$ cat config.mk
export PLATFORM = asap7
export DESIGN_NAME = hazard_scoreboard
export DESIGN_NICKNAME = d
export VERILOG_FILES = /design/src/rtl/hazard_scoreboard.sv
export SDC_FILE = /design/constraint.sdc
export NUM_CORES = 1
export LEC_CHECK = 0
export BUFFER_PORTS_ARGS = -buffer_cell BUFx2_ASAP7_75t_R
export CAP_MARGIN = 5
export CELL_PAD_IN_SITES_DETAIL_PLACEMENT = 1
export CELL_PAD_IN_SITES_GLOBAL_PLACEMENT = 2
export CORE_ASPECT_RATIO = 0.75
export CORE_MARGIN = 2
export CORE_UTILIZATION = 30
export CORNER = BC
export DETAILED_ROUTE_END_ITERATION = 8
export GPL_TIMING_DRIVEN = 0
export HOLD_SLACK_MARGIN = 3.0
export PLACE_DENSITY = 0.7
export SKIP_LAST_GASP = 1
export SYNTH_ARGS = -nofsm -noshare
export SYNTH_HDL_FRONTEND = slang
export SYNTH_SLANG_ARGS = --single-unit
$ cat constraint.sdc
# times in ps, capacitances in fF
create_clock -name clk -period 400 [get_ports clk]
set_clock_uncertainty 20 [all_clocks]
set_input_delay 80 -clock clk [delete_from_list [all_inputs] [get_ports clk]]
set_output_delay 80 -clock clk [all_outputs]
set_load 2 [all_outputs]
$ cat src/rtl/hazard_scoreboard.sv
// ============================================================================
// hazard_scoreboard
// ----------------------------------------------------------------------------
// Producer-side companion to the EX-stage forwarding unit, located in ID.
// Every issued instruction that writes a nonzero rd arms a per-register
// countdown. The countdown holds the number of cycles until that result can
// be forwarded. A separate countdown tracks occupancy of the multi-cycle
// (MUL/DIV) unit. If the instruction in ID reads a register whose countdown
// is still running, the scoreboard stalls PC and IF/ID and zeroes the ID/EX
// control word. It does the same if the instruction rewrites such a register
// (WAW), or if it needs the busy multi-cycle unit.
//
// Parameters
//   LOAD_LAT  extra cycles before a load result is forwardable (ALU: 0)
//   LONG_LAT  cycles before a MUL/DIV result is forwardable (>= 1)
//   CNT_W     countdown width; 2**CNT_W must exceed max(LOAD_LAT, LONG_LAT)
//
// Ports
//   clk, rst_n        pipeline clock, asynchronous active-low reset
//   ID_valid          ID holds a real instruction
//   ID_rs1/ID_rs2     source addresses, qualified by ID_rs1_used/ID_rs2_used
//   ID_rd             destination address, qualified by ID_RegWrite
//   ID_MemRead        instruction is a load
//   ID_Long           instruction uses the multi-cycle unit
//   flush             branch/jump flush of IF/ID this cycle
//   ext_stall         whole-pipeline freeze; all countdowns hold
//   stall             hold PC and IF/ID (combinational)
//   ID_EX_bubble      zero ID/EX control signals this cycle
//   long_busy         multi-cycle unit occupied
//   stall_cycles      (HAZARD_STATS_EN only) saturating count of cycles with
//                     stall=1 and ext_stall=0
//
// Configuration macro: HAZARD_STATS_EN adds the stall_cycles statistics port.
// Register address width comes from `REG_ADDR_WIDTH (5 if not defined).
// ============================================================================
`ifndef REG_ADDR_WIDTH
`define REG_ADDR_WIDTH 5
`endif

module hazard_scoreboard #(
    parameter int LOAD_LAT = 1,
    parameter int LONG_LAT = 4,
    parameter int CNT_W    = 3
) (
    input  logic                       clk,
    input  logic                       rst_n,
    input  logic                       ID_valid,
    input  logic [`REG_ADDR_WIDTH-1:0] ID_rs1,
    input  logic [`REG_ADDR_WIDTH-1:0] ID_rs2,
    input  logic                       ID_rs1_used,
    input  logic                       ID_rs2_used,
    input  logic [`REG_ADDR_WIDTH-1:0] ID_rd,
    input  logic                       ID_RegWrite,
    input  logic                       ID_MemRead,
    input  logic                       ID_Long,
    input  logic                       flush,
    input  logic                       ext_stall,
`ifdef HAZARD_STATS_EN
    output logic [31:0]                stall_cycles,
`endif
    output logic                       stall,
    output logic                       ID_EX_bubble,
    output logic                       long_busy
);

    localparam int               AW       = `REG_ADDR_WIDTH;
    localparam int               NREG     = 1 << AW;
    localparam logic [CNT_W-1:0] LOAD_VAL = CNT_W'(LOAD_LAT);
    localparam logic [CNT_W-1:0] LONG_VAL = CNT_W'(LONG_LAT);
    localparam logic [CNT_W-1:0] CNT_ONE  = CNT_W'(1);
    localparam logic [CNT_W-1:0] CNT_ZERO = '0;

    // ------------------------------------------------------------------
    // State: one countdown per architectural register (x0 never tracked)
    // plus the multi-cycle unit occupancy countdown.
    // ------------------------------------------------------------------
    logic [CNT_W-1:0] cnt_q [1:NREG-1];
    logic [CNT_W-1:0] cnt_d [1:NREG-1];
    logic [CNT_W-1:0] long_cnt_q;
    logic [CNT_W-1:0] long_cnt_d;

    // pending[i] = register i has a result that is not yet forwardable.
    // Bit 0 is tied low so x0 sources/destinations never hazard.
    logic [NREG-1:0] pending;

    logic id_live;
    logic raw_hazard;
    logic waw_hazard;
    logic struct_hazard;
    logic issue;
    logic rd_tracked;
    logic [CNT_W-1:0] rd_load_val;

    always_comb begin
        pending    = '0;
        for (int i = 1; i < NREG; i++) begin
            pending[i] = (cnt_q[i] != CNT_ZERO);
        end
    end

    // ------------------------------------------------------------------
    // Hazard detection (combinational, zero-cycle from ID inputs).
    // A flushed ID slot is dead, so it can neither stall nor issue.
    // ------------------------------------------------------------------
    always_comb begin
        id_live       = ID_valid && !flush;
        raw_hazard    = id_live &&
                        ((ID_rs1_used && pending[ID_rs1]) ||
                         (ID_rs2_used && pending[ID_rs2]));
        waw_hazard    = id_live && ID_RegWrite && pending[ID_rd];
        struct_hazard = id_live && ID_Long && (long_cnt_q != CNT_ZERO);
        stall         = raw_hazard || waw_hazard || struct_hazard;
        ID_EX_bubble  = stall || flush;
        issue         = ID_valid && !stall && !flush && !ext_stall;
        long_busy     = (long_cnt_q != CNT_ZERO);
    end

    // Latency class of the issuing producer: long ops dominate loads, and
    // plain ALU results are forwardable immediately.
    always_comb begin
        rd_tracked = issue && ID_RegWrite && (ID_rd != '0);
        if (ID_Long) begin
            rd_load_val = LONG_VAL;
        end else if (ID_MemRead) begin
            rd_load_val = LOAD_VAL;
        end else begin
            rd_load_val = CNT_ZERO;
        end
    end

    // ------------------------------------------------------------------
    // Next-state: freeze under ext_stall, otherwise decrement every running
    // countdown. A newly issued producer then overwrites its own entry.
    // The overwrite therefore beats the same-cycle decrement of that entry.
    // ------------------------------------------------------------------
    always_comb begin
        for (int i = 1; i < NREG; i++) begin
            cnt_d[i] = cnt_q[i];
        end
        long_cnt_d = long_cnt_q;

        if (!ext_stall) begin
            for (int i = 1; i < NREG; i++) begin
                if (cnt_q[i] != CNT_ZERO) begin
                    cnt_d[i] = cnt_q[i] - CNT_ONE;
                end
            end
            if (long_cnt_q != CNT_ZERO) begin
                long_cnt_d = long_cnt_q - CNT_ONE;
            end

            if (rd_tracked) begin
                for (int i = 1; i < NREG; i++) begin
                    if (ID_rd == AW'(i)) begin
                        cnt_d[i] = rd_load_val;
                    end
                end
            end
            if (issue && ID_Long) begin
                long_cnt_d = LONG_VAL;
            end
        end
    end

    always_ff @(posedge clk or negedge rst_n) begin
        if (!rst_n) begin
            for (int i = 1; i < NREG; i++) begin
                cnt_q[i] <= CNT_ZERO;
            end
            long_cnt_q <= CNT_ZERO;
        end else begin
            for (int i = 1; i < NREG; i++) begin
                cnt_q[i] <= cnt_d[i];
            end
            long_cnt_q <= long_cnt_d;
        end
    end

`ifdef HAZARD_STATS_EN
    // ------------------------------------------------------------------
    // Stall statistics: cycles lost to hazards, excluding cycles in which
    // the whole pipeline is frozen anyway. Saturates instead of wrapping.
    // ------------------------------------------------------------------
    logic [31:0] stall_cycles_q;
    logic [31:0] stall_cycles_d;

    always_comb begin
        stall_cycles_d = stall_cycles_q;
        if (stall && !ext_stall && (stall_cycles_q != 32'hFFFF_FFFF)) begin
            stall_cycles_d = stall_cycles_q + 32'd1;
        end
    end

    always_ff @(posedge clk or negedge rst_n) begin
        if (!rst_n) begin
            stall_cycles_q <= 32'd0;
        end else begin
            stall_cycles_q <= stall_cycles_d;
        end
    end

    assign stall_cycles = stall_cycles_q;
`endif

endmodule

$ cat asap7_excerpts/config.mk
# Excerpt of asap7/config.mk
# A value set with ?= is a default, which the design's own settings replace.
export DONT_USE_CELLS          = *x1p*_ASAP7* *xp*_ASAP7*
export DONT_USE_CELLS          += SDF* ICG*
export IO_PLACER_H             ?= M4
export IO_PLACER_V             ?= M5
export PLACE_DENSITY ?= 0.60
export MIN_ROUTING_LAYER       ?= M2
export MIN_CLK_ROUTING_LAYER   ?= M4
export MAX_ROUTING_LAYER       ?= M7
$ cat asap7_excerpts/tech.lef
# Excerpt of asap7/lef/asap7_tech_1x_201209.lef
LAYER M2
  TYPE ROUTING ;
  DIRECTION HORIZONTAL ;
  WIDTH 0.018 ;
  PITCH 0.045 0.036 ;
END M2
LAYER M3
  TYPE ROUTING ;
  DIRECTION VERTICAL ;
  PITCH 0.036 ;
  WIDTH 0.018 ;
END M3
LAYER M4
  TYPE ROUTING ;
  DIRECTION HORIZONTAL ;
  PITCH 0.048 ;
  WIDTH 0.024 ;
END M4
LAYER M5
  TYPE ROUTING ;
  DIRECTION VERTICAL ;
  PITCH 0.048 ;
  WIDTH 0.024 ;
END M5
LAYER M6
  TYPE ROUTING ;
  DIRECTION HORIZONTAL ;
  PITCH 0.064 ;
  WIDTH 0.032 ;
END M6
LAYER M7
  TYPE ROUTING ;
  DIRECTION VERTICAL ;
  PITCH 0.064 ;
  WIDTH 0.032 ;
  TYPE ROUTING ;
  DIRECTION VERTICAL ;
END M7
# Excerpt of asap7/lef/asap7sc7p5t_28_R_1x_220121a.lef
SITE asap7sc7p5t
  CLASS CORE ;
  SIZE 0.054 BY 0.270 ;
END asap7sc7p5t
$ cat asap7_excerpts/setRC.tcl
# Excerpt of asap7/setRC.tcl
# kohm/um and fF/um, for estimates until the routed wires are extracted.
set_layer_rc -layer M2 -resistance 4.62311E-02 -capacitance 1.84542E-01
set_layer_rc -layer M3 -resistance 3.63251E-02 -capacitance 1.53955E-01
set_layer_rc -layer M4 -resistance 2.03083E-02 -capacitance 1.89434E-01
set_layer_rc -layer M5 -resistance 1.93005E-02 -capacitance 1.71593E-01
set_layer_rc -layer M6 -resistance 1.18619E-02 -capacitance 1.76146E-01
set_layer_rc -layer M7 -resistance 1.25311E-02 -capacitance 1.47030E-01
set_wire_rc -signal -resistance 3.23151E-02 -capacitance 1.73323E-01
set_wire_rc -clock -resistance 5.13971E-02 -capacitance 1.44549E-01
$ cat asap7_excerpts/cells.lib
/* Parts of the Liberty data used for synthesis and timing (excerpt, values as in the source). It
   holds, for a selection of cell families, the type with the most instances after synthesis of the
   first run. It also covers part of the worst setup path after synthesis of the first run. Delay
   tables are given for some arcs of that path. Of an arc's conditions, only those that set its
   delay on the path are kept. The other tables are samples, cut to their first index points. Units
   and nominal conditions, the same in each file, are given once. Other cells, attributes and tables
   are omitted. */
/* asap7/lib/NLDM/asap7sc7p5t_AO_RVT_FF_nldm_211120.lib.gz */
library (asap7sc7p5t_AO_RVT_FF_nldm_211120) {
  delay_model : table_lookup;
  capacitive_load_unit (1,ff);
  leakage_power_unit : "1pW";
  time_unit : "1ps";
  voltage_unit : "1V";
  input_threshold_pct_fall : 50;
  input_threshold_pct_rise : 50;
  nom_temperature : 0;
  nom_voltage : 0.77;
  output_threshold_pct_fall : 50;
  output_threshold_pct_rise : 50;
  slew_lower_threshold_pct_fall : 10;
  slew_lower_threshold_pct_rise : 10;
  slew_upper_threshold_pct_fall : 90;
  slew_upper_threshold_pct_rise : 90;
  operating_conditions (PVT_0P77V_0C) {
    process : 1;
    temperature : 0;
    voltage : 0.77;
  }
  lu_table_template (delay_template_7x7_x1) {
    variable_1 : input_net_transition;
    variable_2 : total_output_net_capacitance;
  }
  cell (AO21x1_ASAP7_75t_R) {
    area : 0.08748;
    leakage_power () {
      value : 82.0151;
    }
    pin (Y) {
      direction : output;
      function : "(A1 * A2) + (B)";
    }
    pin (A1) {
      direction : input;
      capacitance : 0.620008;
    }
    pin (A2) {
      direction : input;
      capacitance : 0.634173;
    }
    pin (B) {
      direction : input;
      capacitance : 0.634463;
    }
  }
  cell (AO32x1_ASAP7_75t_R) {
    area : 0.11664;
    pin (Y) {
      direction : output;
      function : "(A1 * A2 * A3) + (B1 * B2)";
      timing () {
        related_pin : "A3";
        timing_sense : positive_unate;
        timing_type : combinational;
        when : "(A1 * A2 * B1 * !B2)";
        cell_fall (delay_template_7x7_x1) {
          index_1 ("5, 10, 20, 40, 80, 160, 320");
          index_2 ("0.72, 1.44, 2.88, 5.76, 11.52, 23.04, 46.08");
          values ( \
            "21.8081, 24.2785, 28.3827, 35.6179, 49.2174, 75.9491, 129.232", \
            "22.9858, 25.4616, 29.5861, 36.8245, 50.4345, 77.1681, 130.447", \
            "25.3954, 27.8719, 31.988, 39.2396, 52.8307, 79.5636, 132.841", \
            "29.5732, 32.0633, 36.2529, 43.5279, 57.1283, 83.8606, 137.139", \
            "36.1742, 38.8419, 43.1367, 50.5212, 64.1755, 90.9716, 144.233", \
            "46.1732, 49.0263, 53.5433, 61.1223, 74.923, 101.74, 155.126", \
            "62.4697, 65.6194, 70.5997, 78.5786, 92.414, 119.303, 172.698" \
          );
        }
      }
    }
    pin (A1) {
      direction : input;
      capacitance : 0.555933;
    }
    pin (A2) {
      direction : input;
      capacitance : 0.469737;
    }
    pin (A3) {
      direction : input;
      capacitance : 0.517448;
    }
    pin (B1) {
      direction : input;
      capacitance : 0.485909;
    }
    pin (B2) {
      direction : input;
      capacitance : 0.443089;
    }
  }
}
/* asap7/lib/NLDM/asap7sc7p5t_INVBUF_RVT_FF_nldm_220122.lib.gz */
library (asap7sc7p5t_INVBUF_RVT_FF_nldm_211120) {
  lu_table_template (delay_template_7x7_x1) {
    variable_1 : input_net_transition;
    variable_2 : total_output_net_capacitance;
  }
  cell (BUFx2_ASAP7_75t_R) {
    area : 0.0729;
    pin (Y) {
      direction : output;
      function : "A";
      timing () {
        related_pin : "A";
        timing_sense : positive_unate;
        timing_type : combinational;
        cell_rise (delay_template_7x7_x1) {
          index_1 ("5, 10, 20, 40, 80, 160, 320");
          index_2 ("1.44, 2.88, 5.76, 11.52, 23.04, 46.08, 92.16");
          values ( \
            "12.833, 15.1458, 19.2469, 27.0069, 42.2618, 72.6543, 133.354", \
            "14.375, 16.6819, 20.7855, 28.5441, 43.7948, 74.1835, 134.892", \
            "17.1077, 19.4002, 23.4934, 31.2509, 46.5124, 76.8973, 137.61", \
            "20.8177, 23.184, 27.2907, 35.1222, 50.3904, 80.7705, 141.482", \
            "25.6039, 28.1015, 32.3042, 40.0777, 55.4388, 85.8452, 146.558", \
            "31.6728, 34.398, 38.8072, 46.5747, 61.8341, 92.0182, 152.527", \
            "38.4882, 41.6179, 46.4592, 54.3858, 69.8277, 100.137, 160.306" \
          );
        }
      }
    }
    pin (A) {
      direction : input;
      capacitance : 0.577042;
    }
  }
  cell (INVx1_ASAP7_75t_R) {
    area : 0.04374;
    leakage_power () {
      value : 32.6162;
    }
    pin (Y) {
      direction : output;
      function : "!A";
    }
    pin (A) {
      direction : input;
      capacitance : 0.683716;
    }
  }
}
/* asap7/lib/NLDM/asap7sc7p5t_SIMPLE_RVT_FF_nldm_211120.lib.gz */
library (asap7sc7p5t_SIMPLE_RVT_FF_nldm_250407) {
  lu_table_template (delay_template_7x7) {
    variable_1 : input_net_transition;
    variable_2 : total_output_net_capacitance;
  }
  power_lut_template (power_template_7x7) {
    variable_1 : input_transition_time;
    variable_2 : total_output_net_capacitance;
  }
  cell (AND3x1_ASAP7_75t_R) {
    area : 0.08748;
    cell_leakage_power : 64.4823;
    leakage_power () {
      value : 64.4823;
    }
    pin (Y) {
      direction : output;
      function : "(A * B * C)";
      internal_power () {
        related_pin : "C";
        rise_power (power_template_7x7) {
          index_1 ("5, 10");
          index_2 ("0.72, 1.44, 2.88");
          values ( \
            "0.362125, 0.371959, 0.383826", \
            "0.351447, 0.361175, 0.373079" \
          );
        }
      }
    }
    pin (A) {
      direction : input;
      capacitance : 0.653322;
    }
    pin (B) {
      direction : input;
      capacitance : 0.612447;
    }
    pin (C) {
      direction : input;
      capacitance : 0.645417;
    }
  }
  cell (NAND2x1_ASAP7_75t_R) {
    area : 0.08748;
    cell_leakage_power : 73.0228;
    leakage_power () {
      value : 73.0228;
    }
    pin (Y) {
      direction : output;
      function : "(!A) + (!B)";
    }
    pin (A) {
      direction : input;
      capacitance : 1.07898;
    }
    pin (B) {
      direction : input;
      capacitance : 1.08055;
    }
  }
  cell (OR4x1_ASAP7_75t_R) {
    area : 0.10206;
    pin (Y) {
      direction : output;
      function : "(A) + (B) + (C) + (D)";
      timing () {
        related_pin : "C";
        timing_sense : positive_unate;
        timing_type : combinational;
        cell_fall (delay_template_7x7) {
          index_1 ("5, 10, 20, 40, 80, 160, 320");
          index_2 ("0.72, 1.44, 2.88, 5.76, 11.52, 23.04, 46.08");
          values ( \
            "25.011, 27.8934, 32.5978, 40.5182, 54.6336, 81.568, 134.871", \
            "25.9044, 28.7735, 33.4832, 41.4054, 55.5268, 82.4623, 135.765", \
            "27.6714, 30.5369, 35.2469, 43.1719, 57.2928, 84.2386, 137.544", \
            "30.6466, 33.6204, 38.3894, 46.3987, 60.5524, 87.5018, 140.802", \
            "35.292, 38.3431, 43.2666, 51.441, 65.8672, 92.9728, 146.29", \
            "43.4682, 46.7068, 51.8352, 60.2463, 74.8031, 102.075, 155.58", \
            "58.0273, 61.5575, 67.1063, 75.9418, 90.8791, 118.162, 171.656" \
          );
        }
      }
    }
    pin (A) {
      direction : input;
      capacitance : 0.65693;
    }
    pin (B) {
      direction : input;
      capacitance : 0.613645;
    }
    pin (C) {
      direction : input;
      capacitance : 0.612334;
    }
    pin (D) {
      direction : input;
      capacitance : 0.630443;
    }
  }
}
/* asap7/lib/NLDM/asap7sc7p5t_SEQ_RVT_FF_nldm_220123.lib */
library (asap7sc7p5t_SEQ_RVT_FF_nldm_220123) {
  power_lut_template (passive_power_template_7x1) {
    variable_1 : input_transition_time;
  }
  cell (DFFASRHQNx1_ASAP7_75t_R) {
    area : 0.37908;
    leakage_power () {
      value : 190.671;
    }
    pin (QN) {
      direction : output;
      function : "IQN";
    }
    pin (CLK) {
      direction : input;
      capacitance : 0.503152;
      internal_power () {
        when : "(!D * !RESETN * !SETN * !QN)";
        rise_power (passive_power_template_7x1) {
          index_1 ("5, 10, 20");
          values ( \
            "0.3345, 0.32966, 0.324972" \
          );
        }
      }
    }
    pin (D) {
      direction : input;
      capacitance : 0.623429;
    }
    pin (RESETN) {
      direction : input;
      capacitance : 0.802909;
    }
    pin (SETN) {
      direction : input;
      capacitance : 1.16446;
    }
    ff (IQN,IQNN) {
      clear : "!SETN";
      clocked_on : "CLK";
      next_state : "!D";
      preset : "!RESETN";
    }
  }
}
# Yosys cells after proc, flatten, opt, wreduce, memory -nomap -nowiden
# Index checks and enable logic that the tools add are counted.
[classes] mux=73 n_reduce_logical=56 bitwise_logic=1 n_eq_ne=31 add_sub_neg=32 magnitude_cmp=3
[ops] cell="3-bit two-way mux" count=65
[ops] cell="3-bit nonzero test" count=32
[ops] cell="3-bit by 1-bit subtractor with 3-bit output (second input constant)" count=32
[ops] cell="93-bit two-way mux" count=1
[ops] cell="5-bit == test (second input constant)" count=16
[ops] cell="5-bit by 4-bit == test with 1-bit output (second input constant)" count=8
[ops] cell="5-bit by 3-bit == test with 1-bit output (second input constant)" count=4
[ops] cell="5-bit by 6-bit < comparator with 1-bit output (second input constant)" count=3
[ops] cell="1-bit binary-select mux with 5-bit select" count=3
[ops] cell="1-bit logical AND" count=14
[ops] cell="5-bit by 2-bit == test with 1-bit output (second input constant)" count=2
[ops] cell="5-bit by 1-bit == test with 1-bit output (second input constant)" count=1
[ops] cell="5-bit nonzero test" count=1
[ops] cell="1-bit logical OR" count=4
[ops] cell="1-bit two-way mux" count=4
[ops] cell="1-bit zero test" count=3
[ops] cell="2-bit AND reduction" count=1
[ops] cell="2-bit nonzero test" count=1
[ops] cell="1-bit inverter" count=1
[totals] output_inout_bits=3 regBits=96 wordCells=228

# Depth between registers and ports, before layout
# Gate-level depths: netlist of the first run.
[depth] depth_word=15 ltp_mapped=11 mapped_depth_nobuf=8

# Worst setup path after synthesis of the first run
# OpenSTA, ideal clock, no wires.
[synth_path] kind="input to output" startpoint="input ID_rs2[1]" endpoint="output stall" required_time_ps=300.0 path_buffers=2 t_arrival_ps=287.3 cell_stages=10 slack_ps=12.7 cell_sequence="BUFx3 -> AND4x1 -> AOI211x1 -> OR4x1 -> AO32x1 -> AO32x1 -> AOI211x1 -> BUFx2 -> AND2x2 -> NOR2x1"
[synth_via] elab_chain_len=7
[synth_rtl] element="from (decl)" line="49" text="input logic [`REG_ADDR_WIDTH-1:0] ID_rs2,"
[synth_rtl] element="1-bit binary-select mux with 5-bit select" line="109" text="(ID_rs2_used && pending[ID_rs2]));"
[synth_rtl] element="1-bit two-way mux (implied by the code)" line="109"
[synth_rtl] element="1-bit logical AND" line="109"
[synth_rtl] element="1-bit logical OR" line="108" text="((ID_rs1_used && pending[ID_rs1]) ||"
[synth_rtl] element="1-bit logical AND" line="107" text="raw_hazard = id_live &&"
[synth_rtl] element="1-bit logical OR (2 in a row)" line="112" text="stall = raw_hazard || waw_hazard || struct_hazard;"
[synth_rtl] element="to (decl)" line="61" text="output logic stall,"
# Every way passes these cells. The select of a mux whose other input is x is not followed.

# Final worst setup path of the first run
[layout_path] startpoint="register cnt_q[24] (netlist name)" endpoint="output ID_EX_bubble"
[layout_via] elab_chain_len=9 word_cells_on_any_way=15 classes_between="mux (6); reduce/logical (9)"
[layout_rtl] element="from (decl)" line="77" text="logic [CNT_W-1:0] cnt_q [1:NREG-1];"
[layout_rtl] element="from (signal, indexed assignment)" line="173" text="cnt_q[i] <= cnt_d[i];"
[layout_rtl] element="3-bit nonzero test *" line="97" text="pending[i] = (cnt_q[i] != CNT_ZERO);"
[layout_rtl] element="1-bit binary-select mux with 5-bit select, on equally long branches" line="108, 109"
[layout_rtl] element="1-bit two-way mux, on equally long branches" line="108, 109"
[layout_rtl] element="1-bit logical AND, on equally long branches" line="108, 109"
[layout_rtl] element="1-bit logical OR" line="108"
[layout_rtl] element="1-bit logical AND" line="107"
[layout_rtl] element="1-bit logical OR * (2 in a row)" line="112"
[layout_rtl] element="1-bit logical OR *" line="113" text="ID_EX_bubble = stall || flush;"
[layout_rtl] element="to (decl)" line="62" text="output logic ID_EX_bubble,"
# Every way passes the cells marked *; elsewhere a longest branch is shown, timed or not. The select of a mux whose other input is x is not followed.

# The excerpt's cells in the synthesized netlist of the first run
[synth_cell_usage] cell="INVx1" count=104 total_area_um2=4.549
[synth_cell_usage] cell="DFFASRHQNx1" count=96 total_area_um2=36.392
[synth_cell_usage] cell="AND3x1" count=78 total_area_um2=6.823
[synth_cell_usage] cell="AO21x1" count=69 total_area_um2=6.036
[synth_cell_usage] cell="NAND2x1" count=49 total_area_um2=4.287
[synth_cell_usage] cell="BUFx2" count=36 total_area_um2=2.624
[synth_cell_usage] cell="OR4x1" count=30 total_area_um2=3.062
[synth_cell_usage] cell="AO32x1" count=22 total_area_um2=2.566
[synth_cell_usage] cell="types not in the excerpt (29)" count=266 total_area_um2=31.187
[synth_cell_usage] cell="total" count=750 total_area_um2=97.526

# Worst setup path after synthesis of the first run, arc by arc
# OpenSTA, ideal clock, no wires.
[synth_path_start] kind="input to output" input_arrival_ps=80.0
[synth_path_arcs] cell="BUFx3" arc="A to Y" edge_in_out="rise to rise" input_slew_ps=0.0 output_load_fF=6.68 cell_delay_ps=15.5
[synth_path_arcs] cell="AND4x1" arc="D to Y" edge_in_out="rise to rise" input_slew_ps=16.4 output_load_fF=0.96 cell_delay_ps=23.8
[synth_path_arcs] cell="AOI211x1" arc="B to Y" edge_in_out="rise to fall" input_slew_ps=12.2 output_load_fF=0.61 cell_delay_ps=8.3
[synth_path_arcs] cell="OR4x1" arc="C to Y" edge_in_out="fall to fall" input_slew_ps=18.7 output_load_fF=0.49 cell_delay_ps=26.5
[synth_path_arcs] cell="AO32x1" arc="B1 to Y" edge_in_out="fall to fall" input_slew_ps=8.7 output_load_fF=0.51 cell_delay_ps=20.7
[synth_path_arcs] cell="AO32x1" arc="A3 to Y" edge_in_out="fall to fall" input_slew_ps=7.8 output_load_fF=2.16 cell_delay_ps=27.0
[synth_path_arcs] cell="AOI211x1" arc="C to Y" edge_in_out="fall to rise" input_slew_ps=15.5 output_load_fF=3.63 cell_delay_ps=22.8
[synth_path_arcs] cell="BUFx2" arc="A to Y" edge_in_out="rise to rise" input_slew_ps=38.5 output_load_fF=7.58 cell_delay_ps=29.5
[synth_path_arcs] cell="AND2x2" arc="B to Y" edge_in_out="rise to rise" input_slew_ps=25.9 output_load_fF=2.29 cell_delay_ps=21.2
[synth_path_arcs] cell="NOR2x1" arc="A to Y" edge_in_out="rise to fall" input_slew_ps=11.3 output_load_fF=2.00 cell_delay_ps=12.0
[synth_path_end] t_arrival_ps=287.3 required_time_ps=300.0 slack_ps=12.7

==> results_tabular.tex, run 1 <==
\begin{tabular}{lr}
\hline
Metric & Value \\
\hline
\multicolumn{2}{l}{\textbf{Synthesis}} \\
\quad Largest family of logic cells by synthesized area & simple AND/OR/NAND/NOR gates \\
\quad Post-synth top area share & 37.3\% \\
\quad Post-synth cell types & 37 \\
\quad Number of storage elements in the synthesis netlist & 96 \\
\quad Compound-gate portion of the synthesized area & 23.8\% \\
\quad Cell Area, Synth & 97.5 um2 \\
\quad XOR/XNOR share of the synthesized area & 0\% \\
\quad Most area-consuming cells after synthesis & DFFASRHQNx1 (37\%), AND3x1 (7.0\%), AO21x1 (6.2\%) \\
\quad Top cell types by occurrence after synthesis & INVx1 (104), DFFASRHQNx1 (96), AND3x1 (78) \\
\quad Most repeated cell in the gate-level netlist after synthesis & INVx1 \\
\quad Fraction of the mapped netlist area in adder cells & 0\% \\
\quad Yosys warns & 1 \\
\quad Most used DFF post-synth & DFFASRHQNx1 \\
\quad Synthesized area per cell & 0.130 um2 \\
\quad Sequential share of the synthesized area & 37.3\% \\
\quad Simple-gate area share of the yosys netlist & 30.2\% \\
\quad Post-synthesis cell count & 750 \\
\quad Post-synth top area cell & DFFASRHQNx1 \\
\quad Share of flip-flops with an asynchronous set or reset & 100\% \\
\multicolumn{2}{l}{\textbf{Clocking}} \\
\quad Clock latency of the later-clocked register in the worst-skew pair & 54 ps \\
\quad CTS Root Buffer Type & BUFx4 \\
\quad CTS buffer count & 9 \\
\quad Number of sinks handled by clock tree synthesis & 96 \\
\quad TritonCTS clock tree & done \\
\quad Clock-pin slew on the worst setup and hold paths & 22 ps \\
\quad \# H-tree levels & 3 \\
\quad Total of hold buffers inserted after clock tree synthesis & 0 \\
\quad Maximum root-to-sink buffer count & 2 \\
\multicolumn{2}{l}{\textbf{Finish}} \\
\quad Final core utilization & 34.9\% \\
\quad Layout filler cell count & 1,913 \\
\quad Area growth from synthesis to layout & 14.3\% \\
\quad Share of layout cells above drive strength 1 & 20.9\% \\
\quad Ant diodes & 0 \\
\quad Number of nets in the layout & 926 \\
\multicolumn{2}{l}{\textbf{Placed design}} \\
\quad Detailed placer's ending HPWL & 2440 um \\
\quad Number of port buffers & 21 \\
\quad Final GP Congestion & 0.608 \\
\quad Worst Setup Slack post-DPL & -49.7 ps \\
\multicolumn{2}{l}{\textbf{Power and ir drop}} \\
\quad Worst VDD drop & 1.97 mV \\
\quad Power density over the cells & 7640 nW/um2 \\
\quad Leak pwr & 56.1 nW \\
\multicolumn{2}{l}{\textbf{Setup path}} \\
\quad Endpoint class of the critical path & output port \\
\quad Internal reg-to-reg setup slack & 68 ps \\
\quad Depth of the worst register-to-register path & 10 \\
\quad Required time reported for the critical path endpoint & 300 ps \\
\quad Crit path kind & reg -> out \\
\quad Worst flop-to-flop path endpoint & cnt\_q[39]\$\_DFFE\_PN0N\_ \\
\quad Maximum fanout encountered on the critical timing path & 4 \\
\quad R2R Path Start & cnt\_q[48]\$\_DFFE\_PN0N\_ \\
\quad Worst EP arrival & 311 ps \\
\quad Critical Path Start Type & flop \\
\multicolumn{2}{l}{\textbf{Timing}} \\
\quad Shortest clock period the worst path allows after layout & 411 ps \\
\quad Unrepaired setup endpoints after global routing & yes \\
\quad Worst slew slack as a fraction of its limit & 73.7\% \\
\quad Fmax & 2430 MHz \\
\quad Max-slew violation total from the final report & 0 \\
\quad Actual transition at the worst max-transition pin & 84.1 ps \\
\quad Final setup vio count & 2 \\
\quad Post-route setup slack & -10.8 ps \\
\quad Final hold violations & 0 \\
\quad Ratio of final minimum period to clock period & 103\% \\
\multicolumn{2}{l}{\textbf{GRT}} \\
\quad Total global-route track usage & 8.16\% \\
\quad Number of global-route vias before repair & 7,323 \\
\quad Grt total ovfl & 0 \\
\quad Pin count of the biggest net entering global routing & 41 \\
\quad Global-route wire length before repair & 4770 um \\
\multicolumn{2}{l}{\textbf{Die}} \\
\quad Std-Cell Rows & 57 \\
\quad Die area & 487 um2 \\
\quad Initial core utilization & 30.6\% \\
\quad Boundary pin count & 28 \\
\quad Placeable core region & 319 um2 \\
\quad Die width & 24.8 um \\
\quad Chip height & 19.6 um \\
\multicolumn{2}{l}{\textbf{Route}} \\
\quad First-pass iteration count of the detailed router & 3 \\
\quad Total via count in the routed design & 8,517 \\
\quad Detail Route Antenna Nets & 0 \\
\quad Routed length per placed instance & 3.29 um \\
\quad Post-detailed-route via-to-cell ratio & 8.35 \\
\quad DRC violation count after routing & 0 \\
\quad Count of routing violations after the opening detailed-route iteration & 212 \\
\quad Final wirelength & 3360 um \\
\multicolumn{2}{l}{\textbf{Hold path}} \\
\quad Min-delay worst type & in -> async \\
\multicolumn{2}{l}{\textbf{Status}} \\
\quad Status & complete, but fails checks \\
\quad Failing checks & setup timing \\
\multicolumn{2}{l}{\textbf{Run}} \\
\quad Maximum capacitance violations & 0 \\
\hline
\end{tabular}
-- cell usage in the layout (no fill, tap or decap), types with 3 or more instances in the layout --
cell type and count:
AND3x1 68, TIEHIx1 96, AO32x1 22, AND3x2 7, DFFASRHQNx1 96, OR2x2 9
AO221x1 10, OA22x2 9, OA211x2 12, NAND3x1 11, INVx3 3, AND4x1 46
AO211x2 3, AO21x1 69, OA31x2 3, AND2x2 18, AO22x1 11, NOR3x1 6
BUFx4 9, INVx2 4, OAI21x1 13, INVx1 104, AOI21x1 6, AND3x4 3
OA21x2 7, BUFx8 3, OR3x1 44, NOR2x1 7, AO31x2 3, AND5x1 6
AOI211x1 18, BUFx2 52, BUFx3 37, OR4x1 30, NAND2x1 49
-- worst max-delay path, stage by stage, from the launching register on --
cell	delay, ps
DFFASRHQNx1	47
AND3x4	28
OA211x2	23
OR5x1	30
OA211x2	27
OAI22x1	18
AOI211x1	18
BUFx3	21
AND2x4	15
OAI21x1	9
BUFx3	15
-- worst max-delay path by stage --
stage	startpoint	end	slack, ps	depth (start not counted)
detailed placement	ID_rd[0]	stall	-50	12
floorplan	ID_rs2[1]	stall	13	10
global route	cnt_q[83]$_DFFE_PN0N_	stall	-19	10
finish	cnt_q[24]$_DFFE_PN0N_	ID_EX_bubble	-11	10
CTS	cnt_q[32]$_DFFE_PN0N_	stall	-8	10
global placement	ID_rd[0]	stall	-49	12
-- per-stage QoR --
stage	area [um2]	TNS (ps)	power, mW	hold WS [ps]	instances
floorplan	102	0	0.529	22.5	845
global placement	107	-98.8	0.603	25.0	980
detailed placement	107	-98.4	0.606	25.6	982
CTS	111	-16.4	0.853	14.2	1020
global route	111	-37.8	0.882	12.7	1020
finish	111	-20.5	0.852	15.3	1020
-- cell families (layout without fill, tap and decap cells) --
kind of cell    Yosys count  in the layout
other cells               1             96
simple gates            307            307
buf+inv                 155            216
compound gates          191            191
flops                    96             96
-- report_power, final --
part           total [mW]  leakage, nW  switching [mW]  internal, mW
logic               0.354         44.9           0.210         0.145
clock network       0.226         1.37           0.132        0.0934
registers           0.272         9.78          0.0234         0.249
-- registers in the layout, summed over array words and instances (netlist names) --
signal      cells
cnt_q          93
long_cnt_q      3
-- cell type report --
class                           instances  area [um2]  share of cell area (%)
Timing Repair Buffer                   45        4.13                    3.70
Multi-Input combinational cell        498        53.2                    47.7
Sequential cell                        96        36.4                    32.7
Inverter                              108        4.78                    4.29
Buffer                                 47        3.66                    3.28
Tap cell                              114        3.32                    2.98
Clock buffer                           12        1.44                    1.30
Tie cell                               96        4.20                    3.77
Clock inverter                          4       0.321                   0.288
-- per-layer routing --
layer / routed length, um / GRT usage, % / vias up
M6: 0 / 0 / 0
M3: 1440 / 14.1 / 552
M5: 36 / 0.989 / 0
M4: 383 / 3.14 / 40
M7: 0 / 0 / -
M1: - / - / 2936
M2: 1500 / 21.8 / 4989
-- what timing repair did --
item | CTS | global route
resized for setup | 17 | 2
endpoints found under the setup margin | 2 | 2
setup buffers | 22 | 0
pin swaps | 10 | 0
Power figures use the tool's default switching activity.
==> run 2, diff against run 1 <==
--- a/config.mk
+++ b/config.mk
@@ -17,6 +17,7 @@
 export GPL_TIMING_DRIVEN = 0
 export HOLD_SLACK_MARGIN = 3.0
 export PLACE_DENSITY = 0.7
+export RECOVER_POWER = 100
 export SKIP_LAST_GASP = 1
 export SYNTH_ARGS = -nofsm -noshare
 export SYNTH_HDL_FRONTEND = slang
==> results_tabular.tex, run 2 (same netlist as run 1, synthesis figures left out) <==
\begin{tabular}{lr}
\hline
Metric & Value \\
\hline
\multicolumn{2}{l}{\textbf{GRT}} \\
\quad Pin count of the biggest net entering global routing & 41 (unchanged) \\
\quad Global-route wire length before repair & 4770 um (unchanged) \\
\quad Grt total ovfl & 0 (unchanged) \\
\quad Number of global-route vias before repair & 7,323 (unchanged) \\
\quad Total global-route track usage & 8.16\% (unchanged) \\
\multicolumn{2}{l}{\textbf{Timing}} \\
\quad Final hold violations & 0 (unchanged) \\
\quad Shortest clock period the worst path allows after layout & 409 ps (-2.19 ps) \\
\quad Fmax & 2450 MHz (+0.54\%) \\
\quad Worst slew slack as a fraction of its limit & 52.1\% (-22 points) \\
\quad Post-route setup slack & -8.66 ps (+2.19 ps) \\
\quad Final-layout setup total negative slack & -16.6 ps (+3.90 ps) \\
\quad Final setup vio count & 2 (unchanged) \\
\quad Actual transition at the worst max-transition pin & 153 ps (+69.1 ps) \\
\quad Max-slew violation total from the final report & 0 (unchanged) \\
\quad Unrepaired setup endpoints after global routing & yes \\
\quad Ratio of final minimum period to clock period & 102\% (-0.55 points) \\
\multicolumn{2}{l}{\textbf{Die}} \\
\quad Initial core utilization & 30.6\% (unchanged) \\
\quad Die width & 24.8 um (unchanged) \\
\quad Die area & 487 um2 (unchanged) \\
\quad Placeable core region & 319 um2 (unchanged) \\
\quad Chip height & 19.6 um (unchanged) \\
\quad Std-Cell Rows & 57 (unchanged) \\
\quad Boundary pin count & 28 (unchanged) \\
\multicolumn{2}{l}{\textbf{Placed design}} \\
\quad Area after detailed placement & 107 um2 (unchanged) \\
\quad Detailed placer's ending HPWL & 2440 um (unchanged) \\
\quad Final GP Congestion & 0.608 (unchanged) \\
\quad Number of port buffers & 21 (unchanged) \\
\quad Placed Cells incl. Taps & 982 (unchanged) \\
\multicolumn{2}{l}{\textbf{Setup path}} \\
\quad Worst EP arrival & 309 ps (-2 ps) \\
\quad Cell with the largest stage delay on the worst path & DFFASRHQNx1 \\
\quad Top Family by Delay on Critical Path & compound AO/OA/AOI/OAI gates \\
\quad Maximum fanout encountered on the critical timing path & 4 (unchanged) \\
\quad Cell chain of the critical path & AND3x4 -> OA211x2 -> OR5x1 -> OA211x2 -> OAI22x1 -> AOI211x1 -> BUFx3 -> AND2x4 -> OAI21x1 -> BUFx3 \\
\quad CP bufs+invs & 2 (unchanged) \\
\quad Required time reported for the critical path endpoint & 300 ps (about the same) \\
\quad Critical Path Start Type & flop \\
\quad Largest stage delay, worst path & 47 ps (about the same) \\
\quad Endpoint class of the critical path & output port \\
\quad Crit path kind & reg -> out \\
\multicolumn{2}{l}{\textbf{Clocking}} \\
\quad CTS Root Buffer Type & BUFx4 \\
\quad Maximum root-to-sink buffer count & 2 (unchanged) \\
\quad Clock latency of the later-clocked register in the worst-skew pair & 53 ps (about the same) \\
\quad TritonCTS clock tree & done \\
\quad \# H-tree levels & 3 (unchanged) \\
\quad Number of sinks handled by clock tree synthesis & 96 (unchanged) \\
\quad Clock-pin slew on the worst setup and hold paths & 22 ps (about the same) \\
\quad CTS buffer count & 9 (unchanged) \\
\multicolumn{2}{l}{\textbf{Finish}} \\
\quad Biggest register & cnt\_q \\
\quad Final core utilization & 34.8\% (-0.16 points) \\
\quad Top library cells by usage in the layout, fill and taps aside & INVx1 (104), DFFASRHQNx1 (96), TIEHIx1 (96) \\
\quad Number of nets in the layout & 926 (unchanged) \\
\quad Final standard cell area without fillers & 111 um2 (-0.45\%) \\
\quad Non-filler cells in the finished layout & 1,020 (unchanged) \\
\quad Most common library cell in the layout ignoring fill and taps & INVx1 \\
\quad Area growth from synthesis to layout & 13.8\% \\
\quad Share of layout cells above drive strength 1 & 20.9\% (unchanged) \\
\quad Ant diodes & 0 (unchanged) \\
\quad Registers with the highest flip-flop counts & cnt\_q x93, long\_cnt\_q x3 \\
\quad Max reg flops & 93 (unchanged) \\
\multicolumn{2}{l}{\textbf{Route}} \\
\quad Detail Route Antenna Nets & 0 (unchanged) \\
\quad DRC violation count after routing & 0 (unchanged) \\
\quad Wire length on M3 & 1430 um (-0.84\%) \\
\quad Final wirelength & 3350 um (-0.24\%) \\
\quad Count of routing violations after the opening detailed-route iteration & 202 (-4.7\%) \\
\quad Routed length per placed instance & 3.28 um (-0.24\%) \\
\quad Post-route M2 wirelength & 1500 um (about the same) \\
\quad Total via count in the routed design & 8,530 (+0.15\%) \\
\quad Post-detailed-route via-to-cell ratio & 8.36 (+0.15\%) \\
\quad M4 wirelength from detailed routing & 390 um (+1.8\%) \\
\quad First-pass iteration count of the detailed router & 4 (+1) \\
\multicolumn{2}{l}{\textbf{Run}} \\
\quad Maximum capacitance violations & 0 (unchanged) \\
\multicolumn{2}{l}{\textbf{Status}} \\
\quad Failing checks & setup timing \\
\quad Status & complete, but fails checks \\
\multicolumn{2}{l}{\textbf{Power and ir drop}} \\
\quad Power density over the cells & 7650 nW/um2 (about the same) \\
\quad Worst VDD drop & 1.95 mV (-0.80\%) \\
\quad Leak pwr & 55.5 nW (-1.0\%) \\
\multicolumn{2}{l}{\textbf{Hold path}} \\
\quad Min-delay worst type & in -> async \\
\hline
\end{tabular}
==> run 2: changes by cell type in the layout (fill, tap and decap cells not counted) <==
cell	delta
BUFx16f	-2
BUFx2	+2
==> run 2: layout make-up <==
class | count | area (um2)
buffer | 47 | 3.66
tap | 114 | 3.32
clock inverter | 4 | 0.321
multi-input combinational | 498 | 53.2
tie | 96 | 4.20
timing repair buffer | 45 | 3.63
fill | 1915 | 208
sequential | 96 | 36.4
clock buffer | 12 | 1.44
inverter | 108 | 4.78
==> run 2: worst paths after layout <==
check	startpoint	endpoint	slack [ps]	cells past startpoint
min reg2reg	cnt_q[19]$_DFFE_PN0N_	cnt_q[19]$_DFFE_PN0N_	26	1
min	rst_n	cnt_q[27]$_DFFE_PN0N_	14	1
max reg2reg	cnt_q[33]$_DFFE_PN0N_	cnt_q[50]$_DFFE_PN0N_	69	10
min in group clk	cnt_q[19]$_DFFE_PN0N_	cnt_q[19]$_DFFE_PN0N_	26	1
max in group asynchronous	rst_n	cnt_q[10]$_DFFE_PN0N_	172	3
max	cnt_q[24]$_DFFE_PN0N_	ID_EX_bubble	-9	10
==> run 2: where the power goes <==
group | total [mW] | switching (mW) | internal, mW
Clock | 0.225 | 0.132 | 0.0934
Sequential | 0.272 | 0.0234 | 0.249
Combinational | 0.351 | 0.209 | 0.143
==> run 2: through the flow <==
step | hold slack, ps | worst slack, ps | power (mW)
2_1_floorplan | 22.5 | 12.7 | 0.529
3_3_place_gp | 25.0 | -49.4 | 0.603
3_5_place_dp | 25.6 | -49.7 | 0.606
4_1_cts | 14.2 | -8.30 | 0.853
5_1_grt | 11.1 | -19.1 | 0.879
6_report | 13.9 | -8.66 | 0.849
==> run 2: layer usage <==
metal  part of all wire (%)  vias to the layer above  track usage (%)
M2                       45                     4982             21.8
M3                       43                      584             14.1
M4                       12                       28             3.14
M1                        -                     2936                -
M6                        0                        0                0
M7                        0                        -                0
M5                     0.96                        0            0.989
==> run 2: worst reg2reg max path, stage by stage, from the launching register on <==
cell,delay (ps)
DFFASRHQNx1,48
AND3x2,33
AOI21x1,14
OA221x2,28
OA211x2,22
AO32x1,30
AOI211x1,21
BUFx3,21
AND3x1,28
BUFx3,24
AO32x1,28
==> run 2: what timing repair did <==
item,CTS,global route
endpoints found under the hold margin,0,0
pin swaps,10,0
gates resized for setup,17,2
setup buffers,22,0
endpoints found under the setup margin,2,2
hold buffers,0,0
==> run 3, diff against run 2 <==
--- a/config.mk
+++ b/config.mk
@@ -11,13 +11,14 @@
 export CELL_PAD_IN_SITES_GLOBAL_PLACEMENT = 2
 export CORE_ASPECT_RATIO = 0.75
 export CORE_MARGIN = 2
-export CORE_UTILIZATION = 30
+export CORE_UTILIZATION = 42
 export CORNER = BC
 export DETAILED_ROUTE_END_ITERATION = 8
 export GPL_TIMING_DRIVEN = 0
 export HOLD_SLACK_MARGIN = 3.0
-export PLACE_DENSITY = 0.7
+export PLACE_DENSITY = 0.89
 export RECOVER_POWER = 100
+export SETUP_SLACK_MARGIN = 5.0
 export SKIP_LAST_GASP = 1
 export SYNTH_ARGS = -nofsm -noshare
 export SYNTH_HDL_FRONTEND = slang
==> results_tabular.tex, run 3 (same netlist as run 1, synthesis figures left out) <==
\begin{tabular}{lr}
\hline
Metric & Value \\
\hline
\multicolumn{2}{l}{\textbf{GRT}} \\
\quad Grt total ovfl & 0 (unchanged) \\
\quad Number of global-route vias before repair & 7,696 (+5.1\%) \\
\quad Pin count of the biggest net entering global routing & 39 (-4.9\%) \\
\quad Total global-route track usage & 10.2\% (+2.1 points) \\
\quad Global-route wire length before repair & 4660 um (-2.2\%) \\
\multicolumn{2}{l}{\textbf{Die}} \\
\quad Placeable core region & 227 um2 (-29\%) \\
\quad Initial core utilization & 43.0\% (+12 points) \\
\quad Std-Cell Rows & 48 (-16\%) \\
\quad Die area & 371 um2 (-24\%) \\
\quad Boundary pin count & 28 (unchanged) \\
\quad Die width & 21.6 um (-13\%) \\
\quad Chip height & 17.2 um (-12\%) \\
\multicolumn{2}{l}{\textbf{Setup path}} \\
\quad Maximum fanout encountered on the critical timing path & 10 (+6) \\
\quad Critical path destination & ID\_EX\_bubble \\
\quad Cell with the largest stage delay on the worst path & OA211x2 \\
\quad Crit path kind & in -> out \\
\quad Start point of the critical path & ID\_rs1[0] \\
\quad R2R Path Start & cnt\_q[17]\$\_DFFE\_PN0N\_ \\
\quad Worst flop-to-flop path endpoint & cnt\_q[68]\$\_DFFE\_PN0N\_ \\
\quad Critical Path Start Type & input port \\
\quad Worst EP arrival & 304 ps (-5 ps) \\
\quad Required time reported for the critical path endpoint & 300 ps (about the same) \\
\quad Endpoint class of the critical path & output port \\
\quad Depth of the worst register-to-register path & 10 (unchanged) \\
\quad Largest stage delay, worst path & 27 ps (-20 ps) \\
\quad Internal reg-to-reg setup slack & 63 ps (-6 ps) \\
\quad Dominant cell type by count on the critical path & BUFx3 \\
\quad Cell chain of the critical path & BUFx2 -> INVx1 -> BUFx3 -> AO21x1 -> OA22x2 -> OA211x2 -> OAI22x1 -> AOI211x1 -> BUFx3 -> AND2x4 -> OAI21x1 -> BUFx3 \\
\multicolumn{2}{l}{\textbf{Clocking}} \\
\quad \# H-tree levels & 3 (unchanged) \\
\quad Clock-pin slew on the worst setup and hold paths & 21 ps (about the same) \\
\quad TritonCTS clock tree & done \\
\quad CTS buffer count & 9 (unchanged) \\
\quad CTS Root Buffer Type & BUFx4 \\
\quad Maximum root-to-sink buffer count & 2 (unchanged) \\
\quad Clock latency of the later-clocked register in the worst-skew pair & 52 ps (-2 ps) \\
\quad Number of sinks handled by clock tree synthesis & 96 (unchanged) \\
\multicolumn{2}{l}{\textbf{Finish}} \\
\quad Storage cell area & 36.4 um2 (unchanged) \\
\quad Biggest register & cnt\_q \\
\quad Ant diodes & 0 (unchanged) \\
\quad Top library cells by usage in the layout, fill and taps aside & INVx1 (104), DFFASRHQNx1 (96), TIEHIx1 (96) \\
\quad Multi-input gate area in the final layout & 53.1 um2 (-0.27\%) \\
\quad Number of nets in the layout & 929 (+0.32\%) \\
\quad Share of layout cells above drive strength 1 & 20.8\% (-0.069 points) \\
\quad Layout filler cell count & 1,573 (-18\%) \\
\quad Area growth from synthesis to layout & 13.7\% (about the same) \\
\quad Final standard cell area without fillers & 111 um2 (about the same) \\
\quad Max reg flops & 93 (unchanged) \\
\quad Most common library cell in the layout ignoring fill and taps & INVx1 \\
\quad Registers with the highest flip-flop counts & cnt\_q x93, long\_cnt\_q x3 \\
\quad Non-filler cells in the finished layout & 1,005 (-1.5\%) \\
\multicolumn{2}{l}{\textbf{Status}} \\
\quad Status & complete, but fails checks \\
\quad Failing checks & setup timing \\
\multicolumn{2}{l}{\textbf{Route}} \\
\quad Detail Route Antenna Nets & 0 (unchanged) \\
\quad Final wirelength & 3230 um (-3.6\%) \\
\quad Total via count in the routed design & 8,675 (+1.7\%) \\
\quad Post-detailed-route via-to-cell ratio & 8.63 (+3.2\%) \\
\quad Routed length per placed instance & 3.21 um (-2.2\%) \\
\quad Wire length on M3 & 1500 um (+5.3\%) \\
\quad DRC violation count after routing & 0 (unchanged) \\
\quad First-pass iteration count of the detailed router & 6 (+2) \\
\quad M4 wirelength from detailed routing & 520 um (+33\%) \\
\quad Post-route M2 wirelength & 1160 um (-23\%) \\
\quad Count of routing violations after the opening detailed-route iteration & 222 (+9.9\%) \\
\multicolumn{2}{l}{\textbf{Power and ir drop}} \\
\quad Leak pwr & 55.9 nW (+0.82\%) \\
\quad Tot Pwr & 0.872 mW (+2.7\%) \\
\quad Worst VDD drop & 2.18 mV (+11\%) \\
\quad Power density over the cells & 7860 nW/um2 (+2.8\%) \\
\multicolumn{2}{l}{\textbf{Timing}} \\
\quad Hold slack & 20.1 ps (+6.14 ps) \\
\quad Actual transition at the worst max-transition pin & 170 ps (+17.0 ps) \\
\quad Final hold violations & 0 (unchanged) \\
\quad Worst slew slack as a fraction of its limit & 46.8\% (-5.3 points) \\
\quad Shortest clock period the worst path allows after layout & 404 ps (-4.57 ps) \\
\quad Unrepaired setup endpoints after global routing & yes \\
\quad Max-slew violation total from the final report & 0 (unchanged) \\
\quad Final setup vio count & 2 (unchanged) \\
\quad Post-route setup slack & -4.09 ps (+4.57 ps) \\
\quad Fmax & 2470 MHz (+1.1\%) \\
\quad Ratio of final minimum period to clock period & 101\% (-1.1 points) \\
\multicolumn{2}{l}{\textbf{Run}} \\
\quad Maximum capacitance violations & 0 (unchanged) \\
\multicolumn{2}{l}{\textbf{Placed design}} \\
\quad Placed Cells incl. Taps & 964 (-1.8\%) \\
\quad Area after detailed placement & 107 um2 (-0.49\%) \\
\quad Final GP Congestion & 0.640 (+5.2\%) \\
\quad Detailed placer's ending HPWL & 2390 um (-2.2\%) \\
\quad Number of port buffers & 21 (unchanged) \\
\quad Worst Setup Slack post-DPL & -48.1 ps (+1.60 ps) \\
\multicolumn{2}{l}{\textbf{Hold path}} \\
\quad Min-delay worst type & in -> async \\
\hline
\end{tabular}
==> run 3: cell count changes in the layout (fill, tap and decap cells not counted), sizes merged <==
cell  delta
BUF      +4
INV      -1
==> run 3: worst max-delay path: cells and delay by family <==
kind                   cells  cell delay (ps)
buffers and inverters      5               92
AOI/OAI and AO/OA          6              110
and+or+nand+nor            1               15
==> run 3: cell type report <==
class / instances / share of cell area (%)
buffer: 47 / 3.34
clock buffer: 13 / 1.62
clock inverter: 3 / 0.210
inverter: 108 / 4.33
multi-input combinational: 498 / 47.9
sequential: 96 / 32.8
tap: 96 / 2.53
tie: 96 / 3.79
timing repair buffer: 48 / 3.50
==> run 3: power breakdown <==
group	switching, mW	leakage [nW]	internal (mW)	total (mW)
combinational	0.207	44.5	0.143	0.350
sequential	0.0245	9.78	0.249	0.273
clock	0.129	1.69	0.120	0.249
==> run 3: worst min-delay path by stage <==
stage / from / end / slack [ps] / depth (start not counted)
after floorplan: cnt_q[19]$_DFFE_PN0N_ / cnt_q[19]$_DFFE_PN0N_ / 23 / 1
after global placement: cnt_q[19]$_DFFE_PN0N_ / cnt_q[19]$_DFFE_PN0N_ / 25 / 1
after detailed placement: cnt_q[19]$_DFFE_PN0N_ / cnt_q[19]$_DFFE_PN0N_ / 26 / 1
after CTS: cnt_q[19]$_DFFE_PN0N_ / cnt_q[19]$_DFFE_PN0N_ / 26 / 1
after global routing: rst_n / cnt_q[85]$_DFFE_PN0N_ / 22 / 1
final: rst_n / cnt_q[85]$_DFFE_PN0N_ / 20 / 1
==> run 3: repair_timing <==
item / 4_1_cts / 5_1_grt
gates resized for setup: 17 / 2
pin swaps: 7 / 2
setup buffers: 22 / 3
setup endpoints to repair: 2 / 2
hold endpoints to repair: 0 / 0
hold buffers: 0 / 0
gates cloned: 0 / 0
==> run 3: per-stage QoR <==
step	utilization (%)	setup TNS [ps]
final	48.9	-7.70
after global routing	48.9	-17.4
after CTS	49.0	0
after detailed placement	47.0	-94.0
after global placement	46.8	-90.4
after floorplan	-	0
==> run 3: metal layers <==
layer / part of all wire (%) / track usage [%]
M2: 36 / 25.1
M3: 46 / 19.4
M4: 16 / 4.09
M5: 1.3 / 1.34
M6: 0.031 / 0
M7: 0 / 0
